The PDK used here is IHP SG13G2 with a modified .lib file: the timing, capacitance and power values were changed, while the .lef, .gds and wire RC files are unchanged. All results below are for the modified .lib, and differ from what the original PDK gives.

--- config.mk ---
export PLATFORM = ihp-sg13g2
export DESIGN_NAME = tristate_bus_arbiter_flat
export DESIGN_NICKNAME = d
export VERILOG_FILES = /design/src/rtl/tristate_bus_arbiter_pkg.sv /design/src/rtl/tristate_bus_arbiter_if.sv /design/src/rtl/tristate_bus_arbiter_rr_pick.sv /design/src/rtl/tristate_bus_arbiter.sv /design/src/flat_wrapper.sv
export SDC_FILE = /design/constraint.sdc
export NUM_CORES = 1
export LEC_CHECK = 0
export ABC_AREA = 1
export CORE_MARGIN = 17
export CORE_UTILIZATION = 41
export CTS_CLUSTER_SIZE = 7
export DETAILED_ROUTE_END_ITERATION = 8
export DONT_BUFFER_PORTS = 1
export GPL_TIMING_DRIVEN = 0
export LIB_FILES = /design/modified/sg13g2_stdcell_typ_1p20V_25C.lib
export REMOVE_ABC_BUFFERS = 1
export SYNTH_ARGS = -nofsm -noshare
export SYNTH_HDL_FRONTEND = slang
export SYNTH_SLANG_ARGS = --single-unit
--- constraint.sdc ---
create_clock -name CLOCK -period 0.93 [get_ports CLOCK]
set_input_delay 0.093 -clock CLOCK [delete_from_list [all_inputs] [get_ports CLOCK]]
set_output_delay 0.093 -clock CLOCK [all_outputs]
set_load 0.005 [all_outputs]
--- src/rtl/tristate_bus_arbiter_pkg.sv ---
// Shared types and helpers for the tristate bus arbiter.
//   arb_state_t : FSM states (IDLE, GRANT, GAP)
//   N_DRV       : number of tristate drivers on the bus
//   onehot3()   : driver index -> output-enable pattern
package tristate_bus_pkg;

  typedef enum logic [1:0] {IDLE, GRANT, GAP} arb_state_t;

  localparam int N_DRV = 3;

  function automatic logic [N_DRV-1:0] onehot3(input logic [1:0] idx);
    logic [N_DRV-1:0] v;
    case (idx)
      2'd0:    v = 3'b001;
      2'd1:    v = 3'b010;
      2'd2:    v = 3'b100;
      default: v = 3'b000;
    endcase
    return v;
  endfunction

endpackage

--- src/rtl/tristate_bus_arbiter_if.sv ---
// Bus-side signal bundle for the arbiter.
//   req         : per-driver level request
//   oe          : output enables, one-hot or zero
//   grant_valid : oe != 0
//   grant_id    : current owner, 0 when idle
//   timeout     : one-cycle pulse after a hold-limit release
// master = arbiter side, slave = requester / bus side.
interface tristate_bus_arbiter_if;
  import tristate_bus_pkg::*;

  logic [N_DRV-1:0] req;
  logic [N_DRV-1:0] oe;
  logic             grant_valid;
  logic [1:0]       grant_id;
  logic             timeout;

  modport master (input req, output oe, grant_valid, grant_id, timeout);
  modport slave  (output req, input oe, grant_valid, grant_id, timeout);
endinterface

--- src/rtl/tristate_bus_arbiter_rr_pick.sv ---
// Combinational round-robin pick over three requesters.
//   i_req    : request vector
//   i_last   : previous owner (lowest priority this round)
//   o_any    : at least one request present
//   o_winner : first requester found scanning last+1, last+2, last+3 (mod 3)
module rr_pick
  import tristate_bus_pkg::*;
(
  input  logic [N_DRV-1:0] i_req,
  input  logic [1:0]       i_last,
  output logic             o_any,
  output logic [1:0]       o_winner
);

  always_comb begin
    o_any    = |i_req;
    o_winner = 2'd0;
    case (i_last)
      2'd0: begin
        if      (i_req[1]) o_winner = 2'd1;
        else if (i_req[2]) o_winner = 2'd2;
        else               o_winner = 2'd0;
      end
      2'd1: begin
        if      (i_req[2]) o_winner = 2'd2;
        else if (i_req[0]) o_winner = 2'd0;
        else               o_winner = 2'd1;
      end
      default: begin
        if      (i_req[0]) o_winner = 2'd0;
        else if (i_req[1]) o_winner = 2'd1;
        else               o_winner = 2'd2;
      end
    endcase
  end

endmodule

--- src/rtl/tristate_bus_arbiter.sv ---
// Round-robin output-enable arbiter for a three-driver tristate bus.
// Guarantees oe is one-hot or zero, inserts DEAD_CYCLES all-zero cycles after
// every release (break-before-make), and revokes a grant after MAX_HOLD cycles.
// All outputs are registered.
//   CLOCK   : system clock, rising edge
//   RESET_N : synchronous active-low reset
//   bus     : req in; oe, grant_valid, grant_id, timeout out
module tristate_bus_arbiter
  import tristate_bus_pkg::*;
#(
  parameter int MAX_HOLD    = 8,  // 1..255
  parameter int DEAD_CYCLES = 1   // 1..15
) (
  input  logic                         CLOCK,
  input  logic                         RESET_N,
  tristate_bus_arbiter_if.master       bus
);

  localparam logic [7:0] HOLD_LAST = 8'(MAX_HOLD - 1);
  localparam logic [3:0] GAP_LAST  = 4'(DEAD_CYCLES - 1);

  arb_state_t       r_state;
  logic [1:0]       r_owner;
  logic [1:0]       r_last;
  logic [7:0]       r_hold_cnt;
  logic [3:0]       r_gap_cnt;
  logic [N_DRV-1:0] r_oe;
  logic             r_grant_valid;
  logic             r_timeout;

  logic             w_any;
  logic [1:0]       w_winner;
  logic             w_start;
  logic             w_owner_req;
  logic             w_hold_max;

  rr_pick u_pick (
    .i_req    (bus.req),
    .i_last   (r_last),
    .o_any    (w_any),
    .o_winner (w_winner)
  );

  // The gap-end edge makes the same decision as IDLE, so both share w_start.
  assign w_start     = w_any && ((r_state == IDLE) ||
                                 ((r_state == GAP) && (r_gap_cnt == GAP_LAST)));
  // r_oe is one-hot on the owner during GRANT, so masking picks req[owner].
  assign w_owner_req = |(bus.req & r_oe);
  assign w_hold_max  = (r_hold_cnt == HOLD_LAST);

  always_ff @(posedge CLOCK) begin
    if (!RESET_N) begin
      r_state       <= IDLE;
      r_owner       <= 2'd0;
      r_last        <= 2'd2;
      r_hold_cnt    <= 8'd0;
      r_gap_cnt     <= 4'd0;
      r_oe          <= '0;
      r_grant_valid <= 1'b0;
      r_timeout     <= 1'b0;
    end else begin
      r_timeout <= 1'b0;
      if (w_start) begin
        r_state       <= GRANT;
        r_owner       <= w_winner;
        r_oe          <= onehot3(w_winner);
        r_grant_valid <= 1'b1;
        r_hold_cnt    <= 8'd0;
      end else begin
        case (r_state)
          IDLE: r_state <= IDLE;
          GRANT: begin
            // Hold limit wins over a simultaneous request drop.
            if (!w_owner_req || w_hold_max) begin
              r_state       <= GAP;
              r_last        <= r_owner;
              r_owner       <= 2'd0;
              r_oe          <= '0;
              r_grant_valid <= 1'b0;
              r_gap_cnt     <= 4'd0;
              r_timeout     <= w_hold_max;
            end else begin
              r_hold_cnt <= r_hold_cnt + 8'd1;
            end
          end
          GAP: begin
            if (r_gap_cnt == GAP_LAST) r_state   <= IDLE;
            else                       r_gap_cnt <= r_gap_cnt + 4'd1;
          end
          default: r_state <= IDLE;
        endcase
      end
    end
  end

  assign bus.oe          = r_oe;
  assign bus.grant_valid = r_grant_valid;
  assign bus.grant_id    = r_owner;
  assign bus.timeout     = r_timeout;

endmodule
--- src/flat_wrapper.sv ---
// flat-port wrapper written by rule: the top's interface ports become plain ports
module tristate_bus_arbiter_flat import tristate_bus_pkg::*;
#(
  parameter int MAX_HOLD    = 8,           
  parameter int DEAD_CYCLES = 1           
)
  (CLOCK, RESET_N, bus_req, bus_oe, bus_grant_valid, bus_grant_id, bus_timeout);
  tristate_bus_arbiter_if bus_i ();
  input  logic CLOCK;
  input  logic RESET_N;
  input wire logic [$bits(bus_i.req)-1:0] bus_req;
  output wire logic [$bits(bus_i.oe)-1:0] bus_oe;
  output wire logic [$bits(bus_i.grant_valid)-1:0] bus_grant_valid;
  output wire logic [$bits(bus_i.grant_id)-1:0] bus_grant_id;
  output wire logic [$bits(bus_i.timeout)-1:0] bus_timeout;
  assign bus_i.req = bus_req;
  assign bus_oe = bus_i.oe;
  assign bus_grant_valid = bus_i.grant_valid;
  assign bus_grant_id = bus_i.grant_id;
  assign bus_timeout = bus_i.timeout;
  tristate_bus_arbiter #(.MAX_HOLD(MAX_HOLD), .DEAD_CYCLES(DEAD_CYCLES)) u_core (.CLOCK(CLOCK), .RESET_N(RESET_N), .bus(bus_i));
endmodule
--- ihp-sg13g2_excerpts/config.mk ---
# Some lines of ihp-sg13g2/config.mk
# A value set with ?= is a default, which the design's own settings replace.
export DONT_USE_CELLS += \
sg13g2_lgcp_1 \
sg13g2_sighold \
sg13g2_slgcp_1 \
sg13g2_dfrbp_2
export IO_PLACER_V ?= Metal2
export IO_PLACER_H ?= Metal3
export MIN_ROUTING_LAYER    ?= Metal2
export MAX_ROUTING_LAYER    ?= Metal5
--- ihp-sg13g2_excerpts/tech.lef ---
# Some lines of ihp-sg13g2/lef/sg13g2_tech.lef
LAYER Metal2
  TYPE ROUTING ;
  DIRECTION VERTICAL ;
  PITCH 0.48 ;
  WIDTH 0.20 ;
END Metal2
LAYER Metal3
  TYPE ROUTING ;
  DIRECTION HORIZONTAL ;
  PITCH 0.42 ;
  WIDTH 0.20 ;
END Metal3
LAYER Metal4
  TYPE ROUTING ;
  DIRECTION VERTICAL ;
  PITCH 0.48 ;
  WIDTH 0.20 ;
END Metal4
LAYER Metal5
  TYPE ROUTING ;
  DIRECTION HORIZONTAL ;
  PITCH 0.42 ;
  WIDTH 0.20 ;
END Metal5
# Some lines of ihp-sg13g2/lef/sg13g2_stdcell.lef
SITE CoreSite
  CLASS CORE ;
  SIZE 0.48 BY 3.78 ;
END CoreSite
--- ihp-sg13g2_excerpts/setRC.tcl ---
# Some lines of ihp-sg13g2/setRC.tcl
# Resistance in kohm and capacitance in pF, per um of wire. Final timing uses extracted values instead.
set_layer_rc -layer Metal2 -resistance 2.53519E-03 -capacitance 1.69121E-04
set_layer_rc -layer Metal3 -resistance 1.54329E-03 -capacitance 1.82832E-04
set_layer_rc -layer Metal4 -resistance 6.31424E-04 -capacitance 1.66454E-04
set_layer_rc -layer Metal5 -resistance 6.84051E-04 -capacitance 8.57431E-05
set_wire_rc -signal -resistance 2.07259E-03 -capacitance 1.73072E-04
set_wire_rc -clock -resistance 2.48603E-03 -capacitance 1.44812E-04
--- ihp-sg13g2_excerpts/modified/cells.lib ---
/* Modified .lib (not the original IHP SG13G2 values) */
/* Excerpt of the modified library that the flow read. It holds, for a selection of cell families,
   the type with the most instances after synthesis (run 1). Some cells of the worst setup path
   after synthesis (run 1) are included. Delay tables are given for some arcs of that path, cut to
   the rows and columns near its slews and loads. Further tables are examples, with their first few
   index points only. Everything else is left out. */
/* /design/modified/sg13g2_stdcell_typ_1p20V_25C.lib (modified) */
library (sg13g2_stdcell_typ_1p20V_25C) {
  delay_model : table_lookup;
  capacitive_load_unit (1,pf);
  leakage_power_unit : "1pW";
  time_unit : "1ns";
  voltage_unit : "1V";
  input_threshold_pct_fall : 50;
  input_threshold_pct_rise : 50;
  nom_voltage : 1.2;
  output_threshold_pct_fall : 50;
  output_threshold_pct_rise : 50;
  slew_lower_threshold_pct_fall : 20;
  slew_lower_threshold_pct_rise : 20;
  slew_upper_threshold_pct_fall : 80;
  slew_upper_threshold_pct_rise : 80;
  power_lut_template (POWER_7x7ds1) {
    variable_1 : input_transition_time;
    variable_2 : total_output_net_capacitance;
  }
  lu_table_template (TIMING_DELAY_7x7ds1) {
    variable_1 : input_net_transition;
    variable_2 : total_output_net_capacitance;
  }
  power_lut_template (passive_POWER_7x1ds1) {
    variable_1 : input_transition_time;
  }
  cell (sg13g2_a21oi_1) {
    area : 9.072;
    cell_leakage_power : 174.005;
    pin (Y) {
      direction : "output";
      function : "!((A1*A2)+B1)";
      max_capacitance : 0.3;
      timing () {
        related_pin : "A1";
        timing_sense : negative_unate;
        timing_type : combinational;
        cell_rise (TIMING_DELAY_7x7ds1) {
          index_1 ("0.0186, 0.0966, 0.174");
          index_2 ("0.001, 0.0234, 0.039");
          values ( \
            "0.0318989, 0.121518, 0.18274", \
            "0.0494005, 0.14359, 0.205101", \
            "0.0589809, 0.162147, 0.224441" \
          );
        }
      }
      internal_power () {
        related_pin : "B1";
        rise_power (POWER_7x7ds1) {
          index_1 ("0.0186, 0.0966, 0.174");
          index_2 ("0.001, 0.0234, 0.039");
          values ( \
            "0.00171973, 0.00206285, 0.0020312", \
            "0.00167415, 0.00187201, 0.00190884", \
            "0.00179224, 0.00181331, 0.00185893" \
          );
        }
      }
    }
    pin (A1) {
      direction : "input";
      capacitance : 0.00340573;
    }
    pin (A2) {
      direction : "input";
      capacitance : 0.00344592;
    }
    pin (B1) {
      direction : "input";
      capacitance : 0.00325247;
    }
  }
  cell (sg13g2_buf_1) {
    area : 7.2576;
    cell_leakage_power : 140.103;
    pin (X) {
      direction : "output";
      function : "A";
      max_capacitance : 0.3;
      timing () {
        related_pin : "A";
        timing_sense : positive_unate;
        timing_type : combinational;
        cell_rise (TIMING_DELAY_7x7ds1) {
          index_1 ("0.0186, 0.0966");
          index_2 ("0.001, 0.0234");
          values ( \
            "0.054174, 0.125693", \
            "0.090442, 0.162659" \
          );
        }
      }
    }
    pin (A) {
      direction : "input";
      capacitance : 0.00242183;
    }
  }
  cell (sg13g2_dfrbpq_1) {
    area : 48.9888;
    cell_leakage_power : 1163.98;
    pin (Q) {
      direction : "output";
      function : "IQ";
      max_capacitance : 0.3;
      timing () {
        related_pin : "CLK";
        timing_sense : non_unate;
        timing_type : rising_edge;
        cell_rise (TIMING_DELAY_7x7ds1) {
          index_1 ("0.0186, 0.0966");
          index_2 ("0.001, 0.0234");
          values ( \
            "0.143807, 0.203832", \
            "0.178372, 0.238926" \
          );
        }
      }
    }
    pin (CLK) {
      direction : "input";
      capacitance : 0.00246502;
      internal_power () {
        rise_power (passive_POWER_7x1ds1) {
          index_1 ("0.0186, 0.0966");
          values ( \
            "0.0082851, 0.00799537" \
          );
        }
      }
    }
    pin (D) {
      direction : "input";
      capacitance : 0.00126346;
    }
    pin (RESET_B) {
      direction : "input";
      capacitance : 0.00452713;
    }
    ff (IQ,IQN) {
      clear : "RESET_B'";
      clocked_on : "CLK";
      next_state : "D";
    }
  }
  cell (sg13g2_inv_1) {
    area : 5.4432;
    cell_leakage_power : 86.3144;
    pin (Y) {
      direction : "output";
      function : "!(A)";
      max_capacitance : 0.3;
      timing () {
        related_pin : "A";
        timing_sense : negative_unate;
        timing_type : combinational;
        cell_fall (TIMING_DELAY_7x7ds1) {
          index_1 ("0.0186, 0.0966");
          index_2 ("0.001, 0.0234");
          values ( \
            "0.0176966, 0.0642119", \
            "0.0353189, 0.104886" \
          );
        }
      }
    }
    pin (A) {
      direction : "input";
      capacitance : 0.0029248;
    }
  }
  cell (sg13g2_inv_2) {
    area : 7.2576;
    pin (Y) {
      direction : "output";
      function : "!(A)";
      max_capacitance : 0.6;
      timing () {
        related_pin : "A";
        timing_sense : negative_unate;
        timing_type : combinational;
        cell_rise (TIMING_DELAY_7x7ds1) {
          index_1 ("0.0186, 0.0966");
          index_2 ("0.001, 0.0468, 0.078");
          values ( \
            "0.0159148, 0.0750289, 0.113519", \
            "0.0299605, 0.112777, 0.15281" \
          );
        }
      }
    }
    pin (A) {
      direction : "input";
      capacitance : 0.00578838;
    }
  }
  cell (sg13g2_inv_8) {
    area : 18.144;
    pin (Y) {
      direction : "output";
      function : "!(A)";
      max_capacitance : 2.4;
      timing () {
        related_pin : "A";
        timing_sense : negative_unate;
        timing_type : combinational;
        cell_rise (TIMING_DELAY_7x7ds1) {
          index_1 ("0.0966, 0.174");
          index_2 ("0.001, 0.1872");
          values ( \
            "0.0267441, 0.113043", \
            "0.0325769, 0.14299" \
          );
        }
      }
    }
    pin (A) {
      direction : "input";
      capacitance : 0.0228997;
    }
  }
  cell (sg13g2_nand2_1) {
    area : 7.2576;
    cell_leakage_power : 94.2449;
    pin (Y) {
      direction : "output";
      function : "!(A*B)";
      max_capacitance : 0.3;
      internal_power () {
        related_pin : "B";
        rise_power (POWER_7x7ds1) {
          index_1 ("0.0186, 0.0966");
          index_2 ("0.001, 0.0234, 0.039");
          values ( \
            "0.00163043, 0.00175375, 0.00173312", \
            "0.00150292, 0.00163996, 0.00164431" \
          );
        }
      }
    }
    pin (A) {
      direction : "input";
      capacitance : 0.00320338;
    }
    pin (B) {
      direction : "input";
      capacitance : 0.00330571;
    }
  }
  cell (sg13g2_nand2_2) {
    area : 10.8864;
    pin (Y) {
      direction : "output";
      function : "!(A*B)";
      max_capacitance : 0.6;
      timing () {
        related_pin : "B";
        timing_sense : negative_unate;
        timing_type : combinational;
        cell_fall (TIMING_DELAY_7x7ds1) {
          index_1 ("0.0186, 0.0966, 0.174");
          index_2 ("0.001, 0.0468, 0.078");
          values ( \
            "0.0268318, 0.106548, 0.159742", \
            "0.0458844, 0.136122, 0.189889", \
            "0.056581, 0.161362, 0.217565" \
          );
        }
      }
    }
    pin (A) {
      direction : "input";
      capacitance : 0.0062067;
    }
    pin (B) {
      direction : "input";
      capacitance : 0.00634157;
    }
  }
  cell (sg13g2_nor2_1) {
    area : 7.2576;
    cell_leakage_power : 118.581;
    pin (Y) {
      direction : "output";
      function : "!(A+B)";
      max_capacitance : 0.3;
      timing () {
        related_pin : "A";
        timing_sense : negative_unate;
        timing_type : combinational;
        cell_rise (TIMING_DELAY_7x7ds1) {
          index_1 ("0.0186, 0.0966, 0.174");
          index_2 ("0.001, 0.0234");
          values ( \
            "0.04027, 0.166", \
            "0.0629862, 0.195878", \
            "0.0753293, 0.221948" \
          );
        }
      }
    }
    pin (A) {
      direction : "input";
      capacitance : 0.00304068;
    }
    pin (B) {
      direction : "input";
      capacitance : 0.00291906;
    }
  }
  cell (sg13g2_o21ai_1) {
    area : 9.072;
    cell_leakage_power : 227.952;
    pin (Y) {
      direction : "output";
      function : "!((A1+A2)*B1)";
      max_capacitance : 0.3;
      timing () {
        related_pin : "A1";
        timing_sense : negative_unate;
        timing_type : combinational;
        cell_rise (TIMING_DELAY_7x7ds1) {
          index_1 ("0.0186, 0.0966, 0.174");
          index_2 ("0.001, 0.0234");
          values ( \
            "0.0668415, 0.223627", \
            "0.0953483, 0.256032", \
            "0.113884, 0.283765" \
          );
        }
      }
    }
    pin (A1) {
      direction : "input";
      capacitance : 0.0028321;
    }
    pin (A2) {
      direction : "input";
      capacitance : 0.0028061;
    }
    pin (B1) {
      direction : "input";
      capacitance : 0.00269609;
    }
  }
  cell (sg13g2_tiehi) {
    area : 7.2576;
    cell_leakage_power : 120.777;
    pin (L_HI) {
      direction : "output";
      function : "1";
    }
  }
  cell (sg13g2_xnor2_1) {
    area : 14.5152;
    cell_leakage_power : 229.825;
    pin (Y) {
      direction : "output";
      function : "!(A^B)";
      max_capacitance : 0.3;
      timing () {
        related_pin : "A";
        timing_sense : non_unate;
        timing_type : combinational;
        cell_rise (TIMING_DELAY_7x7ds1) {
          index_1 ("0.0186, 0.0966, 0.174");
          index_2 ("0.001, 0.0234, 0.039");
          values ( \
            "0.042429, 0.145404, 0.215551", \
            "0.0639115, 0.170495, 0.240926", \
            "0.0772568, 0.192166, 0.263206" \
          );
        }
      }
    }
    pin (A) {
      direction : "input";
      capacitance : 0.00489096;
    }
    pin (B) {
      direction : "input";
      capacitance : 0.00442683;
    }
  }
}
(results with the modified .lib)
==> Cells and area after synthesis (run 1), for the excerpt's cell types <==
{ "synth_cells_by_type": {"columns": ["cell", "n", "area_um2"], "rows": [
  ["nand2_1", 35, 254.0],
  ["dfrbpq_1", 21, 1028.8],
  ["a21oi_1", 20, 181.4],
  ["inv_1", 9, 49.0],
  ["xnor2_1", 6, 87.1],
  ["nand2_2", 6, 65.3],
  ["o21ai_1", 5, 45.4],
  ["inv_2", 5, 36.3],
  ["nor2_1", 5, 36.3],
  ["buf_1", 2, 14.5],
  ["inv_8", 1, 18.1],
  ["tiehi", 1, 7.3],
  ["types not in the excerpt (12)", 26, 286.7],
  ["all cells", 142, 2110.1]
]} }

==> Slew, load and delay along the worst setup path after synthesis (run 1) <==
No wires, ideal clock.
{ "synth_path_start": {"path_type": "flip-flop to flip-flop", "launch_clk_at_ns": 0.0000} }
{ "synth_arcs": {"columns": ["cell", "arc", "edges", "input_slew_ns", "load_pF", "arc_delay_ns"], "rows": [
  ["dfrbpq_1", "CLK -> Q", "rise -> rise", 0.0000, 0.0203, 0.1871],
  ["inv_2", "A -> Y", "rise -> fall", 0.0839, 0.0028, 0.0307],
  ["o21ai_1", "A1 -> Y", "fall -> rise", 0.0196, 0.0030, 0.0810],
  ["inv_1", "A -> Y", "rise -> fall", 0.0664, 0.0061, 0.0423],
  ["nand2_2", "A -> Y", "fall -> rise", 0.0303, 0.0066, 0.0254],
  ["nand2_2", "B -> Y", "rise -> fall", 0.0254, 0.0152, 0.0535],
  ["inv_2", "A -> Y", "fall -> rise", 0.0463, 0.0063, 0.0287],
  ["nand2_2", "A -> Y", "rise -> fall", 0.0228, 0.0512, 0.1120],
  ["inv_8", "A -> Y", "fall -> rise", 0.1346, 0.0293, 0.0445],
  ["nand2_1", "B -> Y", "rise -> fall", 0.0367, 0.0034, 0.0410],
  ["a21oi_1", "A1 -> Y", "fall -> rise", 0.0306, 0.0012, 0.0356]
]} }
{ "synth_capture": {"arrival_time_ns": 0.6820, "required_time_ns": 0.8196, "path_slack_ns": 0.1376} }

(results with the modified .lib)
==> results of run 1 <==
==> logic make-up (layout without fill, tap and decap cells) <==
family | count (synthesis) | count (layout) | share of synthesized area (%)
and+or+nand+nor | 69 | 69 | 27.9
AOI/OAI and AO/OA | 25 | 25 | 10.7
buffers and inverters | 18 | 46 | 6.71
xor gates and xnor gates | 8 | 8 | 5.50
DFF | 21 | 21 | 48.8
other | 1 | 21 | 0.344
==> power by group <==
part / switching, W / internal [W]
registers: 0.0000193 / 0.000938
clock network: 0.000207 / 0.000215
logic: 0.000101 / 0.0000522
total: 0.000327 / 0.00121
==> per-layer routing <==
layer / vias up / wire length (µm)
Metal5: - / 0
Metal4: 0 / 97
Metal3: 24 / 1430
Metal2: 473 / 2090
Metal1: 546 / -
==> worst min path at each step <==
stage                    start                endpoint  slack (ns)  cells after the start
floorplan              RESET_N        u_core.bus.oe[2]        0.17                      2
global placement       RESET_N        u_core.bus.oe[2]        0.18                      2
detailed placement     RESET_N        u_core.bus.oe[2]        0.18                      2
CTS                 bus_req[0]  u_core.bus.grant_id[0]         0.1                      4
global route        bus_req[0]  u_core.bus.grant_id[0]         0.1                      4
finish              bus_req[0]  u_core.bus.grant_id[0]        0.11                      4
==> metrics by stage <==
stage | utilization (%) | instance area, µm² | std cells | hold WS (ns)
after floorplan | - | 2220 | 159 | 0.170
after global placement | 45.9 | 2220 | 159 | 0.179
after detailed placement | 46.3 | 2240 | 162 | 0.180
after CTS | 49.4 | 2390 | 173 | 0.0992
after global routing | 53.5 | 2580 | 190 | 0.0954
final | 53.5 | 2580 | 190 | 0.107
==> repair_timing <==
action	CTS	global route
endpoints found under the setup margin	11	13
gates resized for setup	6	19
setup buffers	2	17
pin swaps	1	8
hold buffers	1	0
hold endpoints to repair	5	0
==> flip-flops by register name, summed over array words and instances, names as in the netlist <==
register,cells
u_core.r_last,2
u_core.bus.timeout,1
u_core.bus.oe,2
u_core.r_gap_cnt,4
u_core.r_state,2
u_core.bus.grant_valid,1
u_core.r_hold_cnt,8
u_core.bus.grant_id,1
==> cell usage in the layout, fill, tap and decap left out <==
cell type	count
sg13g2_a21oi_1	19
sg13g2_a21oi_2	1
sg13g2_buf_1	21
sg13g2_buf_2	1
sg13g2_buf_4	6
sg13g2_buf_8	2
sg13g2_dfrbpq_1	14
sg13g2_dfrbpq_2	7
sg13g2_dlygate4sd3_1	1
sg13g2_inv_1	9
sg13g2_inv_2	4
sg13g2_inv_4	1
sg13g2_inv_8	1
sg13g2_nand2_1	29
sg13g2_nand2_2	12
sg13g2_nand2b_1	3
sg13g2_nand2b_2	1
sg13g2_nand3_1	9
sg13g2_nand3b_1	2
sg13g2_nand4_1	2
sg13g2_nor2_1	4
sg13g2_nor2_2	3
sg13g2_nor2b_1	1
sg13g2_nor2b_2	1
sg13g2_nor3_2	1
sg13g2_nor4_1	1
sg13g2_o21ai_1	5
sg13g2_tiehi	21
sg13g2_xnor2_1	6
sg13g2_xor2_1	2
==> critical path: stages, from the launching register on <==
cell and delay, ns:
sg13g2_dfrbpq_2 0.18, sg13g2_nor2_2 0.08, sg13g2_nand2_2 0.07, sg13g2_nand2_2 0.03, sg13g2_nand3_1 0.15, sg13g2_buf_8 0.14, sg13g2_buf_1 0.08, sg13g2_nand3_1 0.04
sg13g2_a21oi_1 0.04
==> final cells by class <==
type,count,share of cell area [%]
tie cells,21,5.90
inverters,15,4.14
clock buffers,8,3.65
flip-flops and latches,21,40.3
repair buffers,23,8.43
multi-input cells,102,37.6
==> results.cfg, run 1 <==
[die]
design.die.area_um2 = 11200
well_tap_count = 0
core_um2 = 4830
floorplan.initialDensity_pct = 43.7
die_width_um = 106
rows = 18
floorplan.io_pins = 12
die_h_um = 106

[flow_run]
max_cap_violations = 0

[detailed_routing]
vias = 1043
drt_pre_antenna_iters = 5
detail_route.wirelength_um = 3610
route.detailed.drc = 0
wire_per_inst_um = 19.0
detailedRoute.firstIterationViolations = 25
ant_nets = 0
detail_route.vias_per_cell = 5.49

[clock_network]
clock_sinks = 21
cts_max_path_buffers = 2
clk-insertion-delay-late_ns = 0.21
cts-buffers-inserted = 5
tritoncts = done
clockRootBuffer = sg13g2_buf_4
clock_tree.htree_level_count = 2
cts.clk_slew.worst_paths_ns = 0.05

[final_layout]
multi_input_area_um2 = 971
fillerInstances = 286
areaGrowthSynthToFinish_pct = 22.4
antennaDiodeCount = 0
share_of_layout_cells_above_drive_strength_1_pct = 21.6
register_area_um2 = 1040
number_of_nets_in_the_layout = 194

[sta]
maxSlewViolCount = 0
setup_violations = 0
final_critical_path_time_including_i_o_delays_and_setup_ns = 0.906
highest_clock_rate_mhz = 1100
totalNegativeSetupSlack_ns = 0
worst_slew_pin_slew_ns = 0.198
grt_setup_unrepaired = yes
fin_worst_skew_ns = 0.00401
fin_ws_ns = 0.0235
layout_worst_path_cycle_share_pct = 97.5
final_hold_vio_count = 0
worst_slew_margin_rel_pct = 92.1
fanout_violations = 0

[global_route]
grt_max_degree = 9
globalRoutemetal3Util_pct = 6.99
global_route.usage.total_pct = 4.48
top_usage_layer = Metal2
grt.overflow.total = 0
number_of_antenna_violations_at_the_first_check_in_global_routing = 0
grt_use_metal4_pct = 0
grt_use_metal2_pct = 11.5
first_pass_grt_wire_length_um = 5410
grt_pass1_vias = 956

[worst_setup_path]
setup.worst_path.start_class = register
crit_path_end_kind = register
r2r.worst_path.cells = 8
cp_max_fo = 7
crit_start = u_core.r_gap_cnt[1]
critical_path.reg2reg.endpoint = u_core.bus.oe[0]
worstPathArrival_ns = 1.01
r2r_setup_slack_ns = 0.02
critPathKind = reg -> reg
r2r-start = u_core.r_gap_cnt[1]
setup.worst_path.end = u_core.bus.oe[0]
worst_path_required_ns = 1.04

[placed_design]
dpl.hpwl_um = 2380
port_buffers = 0
globalplace.congestion = 0.457
dp_worst_setup_slack_ns = -0.165

[power_and_ir_drop]
worst_ir_drop_vdd_v = 0.00896
power.static_leakage_nw = 301
powerDensity_nw_per_um2 = 594
totalPowerFinal_w = 0.00153

[synthesis]
yosys.area.top_type = sg13g2_dfrbpq_1
yosys_warnings = 1
instance_count_of_the_mapped_netlist = 142
synth_cell_types = 24
yosysMostFrequentCell = sg13g2_nand2_1
synth_seq_cells = 21
post_synth_main_area_contributors = sg13g2_dfrbpq_1 49%, sg13g2_nand2_1 12%, sg13g2_a21oi_1 8.6%
ys.flop_type = sg13g2_dfrbpq_1
synth.yosys.seq_area_share_pct = 48.8
yosys-top-cells-count = 35 x sg13g2_nand2_1, 21 x sg13g2_dfrbpq_1, 20 x sg13g2_a21oi_1
postSynthAreaPerCell_um2 = 14.9
synth_top_cell_area_share_pct = 48.8
netlist_area_um2 = 2110

[outcome]
status = completed

[worst_hold_path]
min_path_type = in -> reg
(Power assumes the default switching activity.)
==> inputs of run 2 (changes only) <==
--- a/config.mk
+++ b/config.mk
@@ -13,6 +13,7 @@
 export DONT_BUFFER_PORTS = 1
 export GPL_TIMING_DRIVEN = 0
 export LIB_FILES = /design/modified/sg13g2_stdcell_typ_1p20V_25C.lib
+export PLACE_DENSITY = 0.63
 export REMOVE_ABC_BUFFERS = 1
 export SYNTH_ARGS = -nofsm -noshare
 export SYNTH_HDL_FRONTEND = slang
==> constraint.sdc (replaced) <==
create_clock -name CLOCK -period 0.93 [get_ports CLOCK]
set_input_delay 0.2325 -clock CLOCK [delete_from_list [all_inputs] [get_ports CLOCK]]
set_output_delay 0.2325 -clock CLOCK [all_outputs]
set_load 0.005 [all_outputs]
(results with the modified .lib)
==> results.cfg, run 2 (synthesis results as in run 1) <==
[detailed_routing]
vias = 1011
ant_nets = 0
wire_per_inst_um = 19.7
detail_route.vias_per_cell = 5.52
route.detailed.drc = 0
detailedRoute.firstIterationViolations = 35
drt_pre_antenna_iters = 4
detail_route.wirelength_um = 3610

[sta]
setup_violations = 0
fanout_violations = 0
worst_slew_pin_slew_ns = 0.194
final_hold_vio_count = 0
layout_worst_path_cycle_share_pct = 98.9
fin_worst_skew_ns = 0.00816
totalNegativeSetupSlack_ns = 0
hold_ws_ns = 0.0943
maxSlewViolCount = 0
worst_slew_margin_rel_pct = 92.3
grt_setup_unrepaired = yes
highest_clock_rate_mhz = 1090
final_critical_path_time_including_i_o_delays_and_setup_ns = 0.920

[final_layout]
leading_cell_type_in_the_layout_fill_and_taps_excluded = sg13g2_nand2_1
biggestRegsByFlops = u_core.r_hold_cnt: 8 flops, u_core.r_gap_cnt: 4 flops
areaGrowthSynthToFinish_pct = 20.8
design_area_um2 = 2550
fin_util_pct = 52.7
number_of_nets_in_the_layout = 187
most_flop_heavy_register = u_core.r_hold_cnt
largest_reg_flops = 8
share_of_layout_cells_above_drive_strength_1_pct = 25.1
antennaDiodeCount = 0
final_cell_mix = 26 x sg13g2_nand2_1, 21 x sg13g2_tiehi, 17 x sg13g2_a21oi_1

[global_route]
grt_pass1_vias = 947
number_of_antenna_violations_at_the_first_check_in_global_routing = 0
global_route.usage.total_pct = 4.76
grt_max_degree = 9
first_pass_grt_wire_length_um = 5700
grt.overflow.total = 0

[placed_design]
placed_area_um2 = 2240
globalplace.congestion = 0.464
dpl.hpwl_um = 2440
port_buffers = 0

[outcome]
status = completed

[die]
die_h_um = 106
rows = 18
floorplan.initialDensity_pct = 43.7
floorplan.io_pins = 12
design.die.area_um2 = 11200
die_width_um = 106
core_um2 = 4830
well_tap_count = 0

[clock_network]
clock_sinks = 21
tritoncts = done
cts_max_path_buffers = 2
clk-insertion-delay-late_ns = 0.21
clockRootBuffer = sg13g2_buf_4
cts.clk_slew.worst_paths_ns = 0.05
cts-buffers-inserted = 5
clock_tree.htree_level_count = 2

[worst_setup_path]
cp_max_fo = 8
worstPathArrival_ns = 1.02
setup.worst_path.start_class = register
worst_path_required_ns = 1.03
critPathKind = reg -> reg
crit_path_end_kind = register
r2r_setup_slack_ns = 0.01

[worst_hold_path]
min_path_type = in -> reg

[power_and_ir_drop]
power.static_leakage_nw = 305
totalPowerFinal_w = 0.00155
powerDensity_nw_per_um2 = 606
worst_ir_drop_vdd_v = 0.00582

[flow_run]
max_cap_violations = 0
==> run 2: changes by cell type in the layout (fill, tap and decap cells not counted), sizes merged <==
cell / before / now
dlygate4sd3: 1 / 0
buf: 30 / 24
==> run 2: power breakdown <==
part | internal, W | switching (W)
Sequential | 0.000938 | 0.0000197
Combinational | 0.0000527 | 0.000106
Clock | 0.000215 | 0.000214
==> run 2: area by class of cell <==
| class | count | area [µm²] |
|---|---|---|
| Clock buffer | 8 | 94.3 |
| Sequential cell | 21 | 1040 |
| Timing Repair Buffer | 16 | 158 |
| Inverter | 15 | 107 |
| Fill cell | 282 | 2280 |
| Multi-Input combinational cell | 102 | 996 |
| Tie cell | 21 | 152 |
==> run 2: repair_timing <==
action                     in CTS  in global routing
gates resized for setup         6                 25
pin swaps                       3                  5
setup endpoints to repair      13                 16
hold buffers                    0                  0
setup buffers                   5                  8
==> run 2: path summary, 6_finish.rpt <==
kind	start	end	cells after the start
worst max-delay path	u_core.bus.oe[2]	u_core.r_hold_cnt[2]	11
worst min-delay path	RESET_N	u_core.bus.oe[2]	2
worst max register to register	u_core.bus.oe[2]	u_core.r_hold_cnt[2]	11
worst min register to register	u_core.r_last[0]	u_core.r_last[0]	2
==> run 2: metrics by stage <==
step,std cells,setup WS [ns]
after detailed placement,162,-0.189
final,183,0.0103
after floorplan,159,0.118
after global routing,183,-0.0418
after CTS,175,0.00464
after global placement,159,-0.0457
==> run 2: critical path, cell delays in order (launching register included) <==
cell and delay [ns]:
sg13g2_dfrbpq_2 0.21, sg13g2_inv_2 0.03, sg13g2_o21ai_1 0.10, sg13g2_inv_1 0.05
sg13g2_nand2_2 0.03, sg13g2_nand2_2 0.05, sg13g2_inv_2 0.03, sg13g2_nand2_2 0.05
sg13g2_buf_8 0.11, sg13g2_inv_8 0.04, sg13g2_nand2_2 0.03, sg13g2_a21oi_1 0.05
==> run 2: per-layer routing <==
metal   wire, µm  global-route usage, %  vias up
Metal2      2040                   12.1      455
Metal5         1                      0        -
Metal3      1470                   7.12       20
Metal1         -                      -      534
Metal4       103                  0.438        2
==> inputs of run 3 (changes only) <==
--- a/config.mk
+++ b/config.mk
@@ -6,6 +6,7 @@
 export NUM_CORES = 1
 export LEC_CHECK = 0
 export ABC_AREA = 1
+export CORE_ASPECT_RATIO = 0.9
 export CORE_MARGIN = 17
 export CORE_UTILIZATION = 41
 export CTS_CLUSTER_SIZE = 7
(results with the modified .lib)
==> results.cfg, run 3 (synthesis results as in run 1) <==
[detailed_routing]
vias = 1010
wire_per_inst_um = 19.3
detailedRoute.firstIterationViolations = 25
detail_route.wirelength_um = 3650
detail_route.vias_per_cell = 5.34
ant_nets = 0
route.detailed.drc = 0
drt_pre_antenna_iters = 4

[clock_network]
cts_max_path_buffers = 2
clock_sinks = 21
hold_buffers = 0
tritoncts = done
clockRootBuffer = sg13g2_buf_4
clock_tree.htree_level_count = 2
clk-insertion-delay-late_ns = 0.21
cts-buffers-inserted = 5
cts.clk_slew.worst_paths_ns = 0.05

[final_layout]
leading_cell_type_in_the_layout_fill_and_taps_excluded = sg13g2_nand2_1
areaGrowthSynthToFinish_pct = 20.6
final_cell_mix = 31 x sg13g2_nand2_1, 21 x sg13g2_buf_1, 21 x sg13g2_tiehi
share_of_layout_cells_above_drive_strength_1_pct = 22.8
most_flop_heavy_register = u_core.r_hold_cnt
biggestRegsByFlops = u_core.r_hold_cnt: 8 flops, u_core.r_gap_cnt: 4 flops
antennaDiodeCount = 0
design_area_um2 = 2550
fillerInstances = 289
largest_reg_flops = 8
number_of_nets_in_the_layout = 193

[worst_setup_path]
worst_path_required_ns = 1.03
critical_path.top_delay_family = simple AND/OR/NAND/NOR gates
cp_max_fo = 7
r2r-start = u_core.r_gap_cnt[1]
critical_path.slowest_cell = sg13g2_dfrbpq_2
critical_path.reg2reg.endpoint = u_core.bus.oe[0]
worstPathArrival_ns = 0.99
setup.worst_path.start_class = register
setup.worst_path.end = u_core.bus.oe[0]
crit_path_end_kind = register
worstPathBufferInverterCount = 2
crit_start = u_core.r_gap_cnt[1]
cp.depth = 8
path_cells = nor2_2 > nand2_2 > nand2_2 > nand3_1 > buf_2 > buf_1 > nand3_1 > a21oi_1
cpPeakStageDelay_ns = 0.18
r2r_setup_slack_ns = 0.05
critPathKind = reg -> reg
r2r.worst_path.cells = 8

[sta]
fin_worst_skew_ns = 0.00502
setup_violations = 0
worst_slew_pin_slew_ns = 0.197
layout_worst_path_cycle_share_pct = 94.9
grt_setup_unrepaired = yes
highest_clock_rate_mhz = 1130
worst_slew_margin_rel_pct = 92.1
maxSlewViolCount = 0
final_critical_path_time_including_i_o_delays_and_setup_ns = 0.882
fanout_violations = 0
final_hold_vio_count = 0

[power_and_ir_drop]
powerDensity_nw_per_um2 = 600
totalPowerFinal_w = 0.00153
power.static_leakage_nw = 297
worst_ir_drop_vdd_v = 0.00433

[die]
rows = 17
floorplan.io_pins = 12
well_tap_count = 0
design.die.area_um2 = 11200
core_um2 = 4810
die_width_um = 110
floorplan.initialDensity_pct = 43.9
die_h_um = 102

[placed_design]
port_buffers = 0
placed_area_um2 = 2240
globalplace.congestion = 0.462
dpl.hpwl_um = 2480

[global_route]
global_route.usage.total_pct = 4.71
grt_max_degree = 9
grt_pass1_vias = 967
grt.overflow.total = 0
number_of_antenna_violations_at_the_first_check_in_global_routing = 0
first_pass_grt_wire_length_um = 5710

[worst_hold_path]
min_path_type = in -> reg

[outcome]
status = completed

[flow_run]
max_cap_violations = 0
-- run 3: cell count changes in the layout (fill, tap and decap cells not counted), sizes merged --
cell	change
buf	+6
-- run 3: layout make-up --
cell class                 count  area, µm²  area share (%)
clock buffer                   8       94.3            3.71
inverter                      15        103            4.06
multi-input combinational    102        967            38.0
sequential                    21       1050            41.1
tie                           21        152            5.99
timing repair buffer          22        181            7.13
-- run 3: worst min path at each step --
stage	depth (start not counted)	to	startpoint
after floorplan	2	u_core.r_last[0]	u_core.r_last[0]
after global placement	2	u_core.r_last[0]	u_core.r_last[0]
after detailed placement	2	u_core.r_last[0]	u_core.r_last[0]
after CTS	2	u_core.bus.oe[2]	RESET_N
after global routing	2	u_core.bus.oe[2]	RESET_N
final	2	u_core.bus.oe[2]	RESET_N
-- run 3: through the flow --
stage,cells,hold WS [ns],setup slack [ns],setup TNS [ns],utilization [%]
final,189,0.0981,0.0479,0,52.9
after global routing,189,0.0895,-0.0220,-0.106,52.9
after CTS,177,0.0918,0.00372,0,50.0
after detailed placement,162,0.254,-0.191,-1.58,46.5
after global placement,159,0.253,-0.0369,-0.0917,46.1
after floorplan,159,0.241,0.118,0,-
-- run 3: report_power, final --
group          switching (W)  internal (W)
combinational       0.000101     0.0000455
clock               0.000207      0.000215
sequential         0.0000191      0.000939
total               0.000327       0.00120
-- run 3: timing repair --
action | in CTS | in global routing
endpoints found under the hold margin | 0 | 0
setup buffers | 7 | 12
gates cloned | 0 | 0
resized for setup | 7 | 17
endpoints found under the setup margin | 12 | 15
pin swaps | 1 | 8
-- run 3: per-layer routing --
metal / part of all wire (%) / track usage (%) / vias up / routed length, µm
Metal2: 55 / 12.3 / 442 / 1990
Metal1: - / - / 548 / -
Metal3: 43 / 7.21 / 20 / 1570
Metal4: 2.5 / 0 / 0 / 90
Metal5: 0 / 0 / - / 0
